**config.mk**
```make
export PLATFORM = ihp-sg13g2
export DESIGN_NAME = csr_trap_ctrl
export DESIGN_NICKNAME = d
export VERILOG_FILES = /design/src/rtl/csr_trap_ctrl_pkg.sv /design/src/rtl/csr_trap_vec.sv /design/src/rtl/csr_trap_ctrl.sv
export SDC_FILE = /design/constraint.sdc
export NUM_CORES = 1
export LEC_CHECK = 0
export ABC_AREA = 1
export ABC_CLOCK_PERIOD_IN_PS = 4050
export BUFFER_PORTS_ARGS = -buffer_cell sg13g2_buf_2
export CAP_MARGIN = 5
export CORE_MARGIN = 24
export CORE_UTILIZATION = 30
export DETAILED_ROUTE_END_ITERATION = 12
export PLACE_DENSITY = 0.57
export SETUP_SLACK_MARGIN = 0.5
export SYNTH_ARGS = -nofsm -noshare
export SYNTH_HDL_FRONTEND = slang
export SYNTH_HIERARCHICAL = 1
export SYNTH_SLANG_ARGS = --single-unit
```
**constraint.sdc**
```tcl
create_clock -name clk -period 4.05 [get_ports clk]
set_input_delay 0.6075 -clock clk [delete_from_list [all_inputs] [get_ports clk]]
set_output_delay 0.6075 -clock clk [all_outputs]
set_load 0.02 [all_outputs]
```
**src/rtl/csr_trap_ctrl_pkg.sv**
```systemverilog
`default_nettype none
// ============================================================================
// Module      : csr_trap_ctrl_pkg
// Description : Shared CSR addresses, mstatus bit positions and the state
//               encoding for the trap/MRET sequencer.
// Revision    : 1.0 - initial release
// ============================================================================
package csr_trap_ctrl_pkg;

    // Write-port idle code; shares its value with the existing mdisable code
    localparam logic [11:0] CSR_NOP     = 12'hFFF;
    localparam logic [11:0] CSR_MSTATUS = 12'h300;
    localparam logic [11:0] CSR_MTVEC   = 12'h305;
    localparam logic [11:0] CSR_MEPC    = 12'h341;
    localparam logic [11:0] CSR_MCAUSE  = 12'h342;
    localparam logic [11:0] CSR_MTVAL   = 12'h343;

    localparam int MSTATUS_MIE    = 3;
    localparam int MSTATUS_MPIE   = 7;
    localparam int MSTATUS_MPP_LO = 11;
    localparam int MSTATUS_MPP_HI = 12;

    localparam logic [2:0] S_IDLE     = 3'd0;
    localparam logic [2:0] S_T_EPC    = 3'd1;
    localparam logic [2:0] S_T_CAUSE  = 3'd2;
    localparam logic [2:0] S_T_TVAL   = 3'd3;
    localparam logic [2:0] S_T_STATUS = 3'd4;
    localparam logic [2:0] S_T_JUMP   = 3'd5;
    localparam logic [2:0] S_R_STATUS = 3'd6;
    localparam logic [2:0] S_R_JUMP   = 3'd7;

endpackage : csr_trap_ctrl_pkg
`default_nettype wire

```
**src/rtl/csr_trap_vec.sv**
```systemverilog
`default_nettype none
// ============================================================================
// Module      : csr_trap_vec
// Description : Trap redirect target: direct base, or base + 4*cause for
//               interrupts when mtvec selects vectored mode.
// Revision    : 1.0 - initial release
// ============================================================================
module csr_trap_vec #(
    parameter int XLEN = 32
) (
    input  logic [XLEN-1:0] i_mtvec,
    input  logic            i_cause_int,
    input  logic [XLEN-3:0] i_cause_code,
    output logic [XLEN-1:0] o_target
);

    logic [XLEN-1:0] w_base;
    logic            w_vectored;

    assign w_base     = {i_mtvec[XLEN-1:2], 2'b00};
    // Modes 2'b10 and 2'b11 are reserved and fall back to direct
    assign w_vectored = (i_mtvec[1:0] == 2'b01) && i_cause_int;
    assign o_target   = w_vectored ? (w_base + {i_cause_code, 2'b00}) : w_base;

endmodule : csr_trap_vec
`default_nettype wire

```
**src/rtl/csr_trap_ctrl.sv**
```systemverilog
`default_nettype none
// ============================================================================
// Module      : csr_trap_ctrl
// Description : Arbitrates the CSR write port between executrol writes and the
//               trap-entry / MRET sequences; emits a one-cycle PC redirect.
//               Optional mtval write enabled by CSR_TRAP_TVAL_EN.
// Revision    : 1.0 - initial release
// ============================================================================
module csr_trap_ctrl
    import csr_trap_ctrl_pkg::*;
#(
    parameter int XLEN   = 32,
    parameter int CSR_AW = 12
) (
    input  logic              clk,
    input  logic              rst,
    input  logic              exe_csr_wen,
    input  logic [CSR_AW-1:0] exe_csr_waddr,
    input  logic [XLEN-1:0]   exe_csr_wdata,
    output logic              exe_ready_o,
    input  logic              trap_req,
    input  logic [XLEN-1:0]   trap_cause,
    input  logic [XLEN-1:0]   trap_pc,
    input  logic [XLEN-1:0]   trap_tval,
    input  logic              mret_req,
    output logic              trap_ack_o,
    input  logic [XLEN-1:0]   mstatus_i,
    input  logic [XLEN-1:0]   mtvec_i,
    input  logic [XLEN-1:0]   mepc_i,
    output logic [CSR_AW-1:0] csr_waddr_o,
    output logic [XLEN-1:0]   csr_wdata_o,
    output logic              busy_o,
    output logic              redirect_valid_o,
    output logic [XLEN-1:0]   redirect_pc_o
);

    logic [2:0]        r_state;
    logic [2:0]        w_state_nxt;
    logic [XLEN-1:0]   r_pc;
    logic [XLEN-1:0]   r_cause;
    logic              r_pend_vld;
    logic [CSR_AW-1:0] r_pend_addr;
    logic [XLEN-1:0]   r_pend_data;
    logic              w_idle;
    logic              w_trap_acc;
    logic [XLEN-1:0]   w_mstatus_trap;
    logic [XLEN-1:0]   w_mstatus_mret;
    logic [XLEN-1:0]   w_vec_target;

    assign w_idle      = (r_state == S_IDLE);
    assign trap_ack_o  = w_idle & (trap_req | mret_req) & ~rst;
    assign exe_ready_o = w_idle & ~trap_req & ~mret_req & ~rst;
    assign w_trap_acc  = trap_ack_o & trap_req;

`ifdef CSR_TRAP_TVAL_EN
    logic [XLEN-1:0] r_tval;

    always_ff @(posedge clk) begin
        if (rst) begin
            r_tval <= '0;
        end else if (w_trap_acc) begin
            r_tval <= trap_tval;
        end
    end
`else
    logic w_unused_tval;
    assign w_unused_tval = ^trap_tval;
`endif

    always_ff @(posedge clk) begin
        if (rst) begin
            r_pc    <= '0;
            r_cause <= '0;
        end else if (w_trap_acc) begin
            r_pc    <= trap_pc;
            r_cause <= trap_cause;
        end
    end

    // Pending slot lives exactly one cycle after acceptance
    always_ff @(posedge clk) begin
        if (rst) begin
            r_pend_vld  <= 1'b0;
            r_pend_addr <= '0;
            r_pend_data <= '0;
        end else begin
            r_pend_vld <= exe_ready_o & exe_csr_wen;
            if (exe_ready_o & exe_csr_wen) begin
                r_pend_addr <= exe_csr_waddr;
                r_pend_data <= exe_csr_wdata;
            end
        end
    end

    always_ff @(posedge clk) begin
        if (rst) begin
            r_state <= S_IDLE;
        end else begin
            r_state <= w_state_nxt;
        end
    end

    always_comb begin
        w_state_nxt = r_state;
        case (r_state)
            S_IDLE: begin
                if (trap_req) begin
                    w_state_nxt = S_T_EPC;
                end else if (mret_req) begin
                    w_state_nxt = S_R_STATUS;
                end
            end
            S_T_EPC:    w_state_nxt = S_T_CAUSE;
`ifdef CSR_TRAP_TVAL_EN
            S_T_CAUSE:  w_state_nxt = S_T_TVAL;
            S_T_TVAL:   w_state_nxt = S_T_STATUS;
`else
            S_T_CAUSE:  w_state_nxt = S_T_STATUS;
`endif
            S_T_STATUS: w_state_nxt = S_T_JUMP;
            S_T_JUMP:   w_state_nxt = S_IDLE;
            S_R_STATUS: w_state_nxt = S_R_JUMP;
            S_R_JUMP:   w_state_nxt = S_IDLE;
            default:    w_state_nxt = S_IDLE;
        endcase
    end

    always_comb begin
        w_mstatus_trap = mstatus_i;
        w_mstatus_trap[MSTATUS_MPIE] = mstatus_i[MSTATUS_MIE];
        w_mstatus_trap[MSTATUS_MIE]  = 1'b0;
        w_mstatus_trap[MSTATUS_MPP_HI:MSTATUS_MPP_LO] = 2'b11;
    end

    always_comb begin
        w_mstatus_mret = mstatus_i;
        w_mstatus_mret[MSTATUS_MIE]  = mstatus_i[MSTATUS_MPIE];
        w_mstatus_mret[MSTATUS_MPIE] = 1'b1;
        w_mstatus_mret[MSTATUS_MPP_HI:MSTATUS_MPP_LO] = 2'b11;
    end

    csr_trap_vec #(
        .XLEN (XLEN)
    ) u_vec (
        .i_mtvec      (mtvec_i),
        .i_cause_int  (r_cause[XLEN-1]),
        .i_cause_code (r_cause[XLEN-3:0]),
        .o_target     (w_vec_target)
    );

    always_comb begin
        csr_waddr_o      = CSR_AW'(CSR_NOP);
        csr_wdata_o      = '0;
        redirect_valid_o = 1'b0;
        redirect_pc_o    = '0;
        busy_o           = ~w_idle;
        case (r_state)
            S_IDLE: begin
                if (r_pend_vld) begin
                    csr_waddr_o = r_pend_addr;
                    csr_wdata_o = r_pend_data;
                end
            end
            S_T_EPC: begin
                csr_waddr_o = CSR_AW'(CSR_MEPC);
                csr_wdata_o = {r_pc[XLEN-1:2], 2'b00};
            end
            S_T_CAUSE: begin
                csr_waddr_o = CSR_AW'(CSR_MCAUSE);
                csr_wdata_o = r_cause;
            end
`ifdef CSR_TRAP_TVAL_EN
            S_T_TVAL: begin
                csr_waddr_o = CSR_AW'(CSR_MTVAL);
                csr_wdata_o = r_tval;
            end
`endif
            S_T_STATUS: begin
                csr_waddr_o = CSR_AW'(CSR_MSTATUS);
                csr_wdata_o = w_mstatus_trap;
            end
            S_T_JUMP: begin
                redirect_valid_o = 1'b1;
                redirect_pc_o    = w_vec_target;
            end
            S_R_STATUS: begin
                csr_waddr_o = CSR_AW'(CSR_MSTATUS);
                csr_wdata_o = w_mstatus_mret;
            end
            S_R_JUMP: begin
                redirect_valid_o = 1'b1;
                redirect_pc_o    = mepc_i;
            end
            default: ;
        endcase
    end

endmodule : csr_trap_ctrl
`default_nettype wire

```
# == Yosys cells after proc, flatten, opt, wreduce, memory -nomap -nowiden ==
# Cells that the tools add are included.
# totals
register_bits,112
inputBits,241
out_inout_bits,80
elab_cells,41
# op_classes
addsub,1
eq_ne,8
muxes,10
n_bitwise,12
n_reduce_logical,4
# op_table
operator,count
$pmux 32 s5,1
$mux 32,2
$pmux 32 s2,1
$pmux 12 s4,1
$add 32x32->32,1
$pmux 3 s5,1
$eq 3x3->1 const B,4
$mux 12,1
$and 1x1->1,7
$mux 3,2
$not 1->1,4
$reduce_or 2->1,2
$eq 3x1->1 const B,1
$eq 3x2->1 const B,1
$logic_not 3->1,1
$ne 3x3->1 const B,1
$eq 2x1->1 const B,1
$logic_and 1x1->1,1
$mux 1,1
$or 1x1->1,1

# == Logic depth before layout (Yosys ltp) ==
# depth
ltp_word,5
mapped_depth,32
depth_no_buf,32

# == Hierarchy ==
# Netlist, hierarchy kept.
# by_module_without_submodules
mod,instances,cells_per_inst,area_per_inst_um2,seq_area_each_um2
csr_trap_ctrl,1,891,11779.0,5388.8
csr_trap_vec,1,335,2932.1,0.0

# == Least setup slack after synthesis ==
# Ideal clock, no wire load.
# synth_path
path_type,input-to-output
startpoint,input port mtvec_i[2]
endpoint,output port redirect_pc_o[31]
arrival_time_ns,2.389
required_ns,3.442
setup_slack_ns,1.053
stages,32
n_path_buf,0
cell_sequence,nand2_2 -> o21ai_1 -> nand2_2 -> nand2_2 -> nand2_2 -> nand2b_2 -> nand3_1 -> nand2b_2 -> nand3_1 -> nand2_2 -> nand2_2 -> nand2_2 -> nand2_2 -> nand2_2 -> nand3_1 -> nand2_2 -> nand2_2 -> nand2_2 -> nand2_2 -> nand2_2 -> nand2_2 -> nand2_2 -> nand2_2 -> nand2_2 -> nand2_2 -> nand2_2 -> nand2_2 -> nand2_1 -> nand3_1 -> xnor2_1 -> nand2_1 -> o21ai_1
# synth_between
elab_chain_cells,3
# synth_rtl
element,line_no,text
from (decl),csr_trap_ctrl.sv:28,"input logic [XLEN-1:0] mtvec_i,"
$add 32x32->32,csr_trap_vec.sv:23,"assign o_target = w_vectored ? (w_base + {i_cause_code, 2'b00}) : w_base;"
$mux 32,csr_trap_vec.sv:23,
net w_vec_target[31],csr_trap_ctrl.sv:48,logic [XLEN-1:0] w_vec_target;
$pmux 32 s2,csr_trap_ctrl.sv:157,case (r_state)
to (decl),csr_trap_ctrl.sv:34,output logic [XLEN-1:0] redirect_pc_o
# The timed path passes the listed nets, and every way through them passes these cells.

# == Worst setup path after layout ==
# Same ends and word-level chain as after synthesis.

==> metrics.md <==
| Metric | Value |
|---|---|
| Status | finished with violations |
| Violated checks | max-fanout violations |
| GR Util All Layers | 0.07605 |
| Critical path type | in -> out |
| Placed Cells | 1641 |
| Number of global-route vias before repair | 8820 |
| Pin count of the biggest net entering global routing | 17 |
| Worst Path Max Fanout | 3 |
| Setup TNS Final | 0 ns |
| Avg Cell Area, Syn | 12.00 sq um |
| Syn. warnings | 4 |
| Final period util | 0.8305 |
| Max clock buf depth | 2 |
| Area growth syn-to-layout | 28.26% |
| DRT Pass-1 Iters | 4 |
| Metal2 WL | 20690 um |
| Reg-to-reg endpoint | r_cause[25] |
| Max Cap Viol | 0 |
| Total CTS buffers | 17 |
| Core ar. | 47680 sq um |
| Vias | 8231 |
| Hold crit path type | reg -> reg |
| Hold EP | r_pc[19] |
| FF-to-FF setup slack | 2.00 ns |
| Pre-CTS WS | 0.6179 ns |
| Final Util | 0.3957 |
| Initial Utilization | 0.3086 |
| Root Buffer | buf_8 |
| Max VDD drop | 0.004383 V |
| Main area contributors after synthesis | dfrbpq_1 (37%), nand2_1 (13%), nor2_1 (9.7%) |
| Total gr overflow | 0 |
| Filler cells | 3208 |
| DRC violations left | 0 |
| Leakage | 1868 nW |
| Setup slack after layout | 0.6866 ns |
| Cell Area, Synth | 14710 sq um |
| # setup viols final | 0 |
| Placed inst area | 17990 sq um |
| Synth Register Bits | 110 |
| Crit-path max cell delay | 0.16 ns |
| Final Hold Fails | 0 |
| Overall die area | 72600 sq um |
| Post-Route WL | 42320 um |
| Critical Path Sink Type | output port |
| Slew at the pin with the worst max-slew slack | 0.3354 ns |
| Main combinational cell family by area after synthesis | simple AND/OR/NAND/NOR gates |
| Worst hold stages | 2 |
| CTS tree | done |
| Final worst path period need | 3.363 ns |
| FF-to-FF path depth | 10 |
| Hold path start | r_pc[19] |
| Die width | 269.4 um |
| Die height | 269.4 um |
| Worst-case hold slack | 0.3130 ns |
| Yosys top cell by area | dfrbpq_1 |
| Area fraction in and, or, nand and nor cells after synthesis | 0.4382 |
| Post-Layout Cell Count | 1669 |
| H-tree Lvls | 4 |
| First-pass GRT wire length | 62340 um |
| Initial drt markers | 343 |
| Fin area | 18870 sq um |
| Nets@finish | 1910 |
| XOR/XNOR share of the synthesized area | 0.02664 |
| Critical Path Slowest Stage Cell | o21ai_1 |
| Antenna diodes | 0 |
| WL Metal4 | 578 um |
| Maximum clock rate | 297.3 MHz |
| Synth cell types | 31 |
| Clk sinks | 110 |
| Skew final | 0.003584 ns |
| Reg2reg start | r_state[1] |
| Compound-Gate Fraction of Synth Area | 0.06585 |
| Pins over their fanout limit | 1 |
| GPL Wtd Cong | 0.5987 |
| Detail Route Antenna Nets | 0 |
| Mux share of post-synthesis cell area | 0 |
| Worst Path Arrival | 2.76 ns |
| CTS clk-pin slew, worst paths | 0.03 ns |
| Initial antenna violation count | 0 |
| Worst-skew pair later-pin latency | 0.30 ns |
| Max-slew violation count | 0 |
| CP most frequent cell | nand2_2 |
| Total power | 3.064 mW |
| Post-DP HPWL | 36730 um |
| PwrDens | 162.4 nW/um^2 |
| Vias per cell | 4.932 |
| Drt wl/cell | 25.35 um |
| Ports | 321 |
| Cells after Synth | 1226 |
| Layout cell share with drive strength beyond 1 | 0.2211 |
| Tap Cells | 0 |
| Port-buffer cells | 284 |
| Slew HR | 0.8663 |
| WL Metal3 | 21050 um |
| Worst path required time | 3.44 ns |
| Synth top area share | 0.3663 |
| Register area share after synthesis | 0.3663 |
| FP Rows | 57 |
| Startpoint Class | input pin |
| RSZ-0062 raised after global routing | yes |
-- critical path: cells and delay by family --
family                    cells  cell delay (ns)
AOI/OAI and AO/OA             2             0.21
xor gates and xnor gates      1             0.12
buffers and inverters         2             0.18
and+or+nand+nor              29             1.63
-- metal layers --
layer,share of wire,global-route usage,up-vias
Metal5,0,0,-
Metal2,0.49,0.1680,3497
Metal1,-,-,4674
Metal3,0.50,0.1385,60
Metal4,0.014,0,0
-- cells in the final DEF, fill, tap and decap left out --
master      n
buf_8       2
nand2_1   263
a221oi_1    2
dfrbpq_1  110
nand3b_1    2
inv_2       1
nand3_1    60
nand4_1    28
nor2_2      4
nor2b_1    51
nand2b_2   16
nand2_2    41
or2_2       4
inv_1     137
xnor2_1    15
nor2_1    197
xor2_1     12
nor2b_2     1
a21oi_1    47
inv_4       1
buf_16     17
tiehi     110
nand2b_1   30
buf_1      99
a22oi_1     3
nor3_1     67
or2_1      11
tielo       2
o21ai_1    53
and3_1      1
buf_2     282
-- layout make-up --
cell class              count  area, sq um  area share
repair buffers            383         3346      0.1773
clock buffers              17        749.3     0.03972
clock inverters             2        10.89   0.0005770
multi-input cells         908         7807      0.4138
tie cells                 112        812.9     0.04308
flip-flops and latches    110         5389      0.2856
inverters                 137        753.0     0.03991
-- what timing repair did --
| action | in CTS | in global routing |
|---|---|---|
| hold buffers | 0 | 0 |
| gates resized for setup | 0 | 3 |
| setup buffers | 0 | 9 |
| endpoints found under the setup margin | 0 | 3 |
-- report_power, final --
| group | internal (mW) | switching, mW |
|---|---|---|
| Combinational | 0.229 | 0.326 |
| Sequential | 1.56 | 0.0352 |
| Clock | 0.593 | 0.320 |
-- kinds of logic after synthesis --
logic type,Yosys count
xor gates and xnor gates,27
buffers and inverters,206
AOI/OAI and AO/OA,105
and+or+nand+nor,776
DFF,110
other,2
-- sequential cells by signal, summed over array words and instances, names as in the netlist --
register,cells
r_cause,32
r_pend_data,32
r_state,3
r_pend_vld,1
r_pc,30
r_pend_addr,12
-- worst max-delay path by stage --
stage / startpoint / end / cells after the start
2_1_floorplan: mtvec_i[2] / redirect_pc_o[31] / 32
3_3_place_gp: mtvec_i[2] / redirect_pc_o[30] / 32
3_5_place_dp: mtvec_i[2] / redirect_pc_o[31] / 34
4_1_cts: mtvec_i[2] / redirect_pc_o[31] / 34
5_1_grt: mtvec_i[2] / redirect_pc_o[30] / 32
6_report: mtvec_i[2] / redirect_pc_o[31] / 34
-- synth_stat cells --
library cell / number
buf_8: 8
xor2_1: 12
a22oi_1: 3
nand2_1: 263
nand2b_1: 30
and3_1: 1
nand4_1: 28
dfrbpq_1: 110
inv_1: 135
nand3b_1: 2
buf_1: 36
buf_4: 13
nor2_1: 197
nand2b_2: 16
xnor2_1: 15
nor2b_1: 51
tiehi: 1
nand2_2: 41
nor2_2: 4
a21oi_1: 47
inv_2: 1
or2_1: 11
nor3_1: 67
buf_2: 12
or2_2: 4
inv_4: 1
nand3_1: 60
a221oi_1: 2
o21ai_1: 53
nor2b_2: 1
tielo: 1
(Power assumes the default switching activity.)
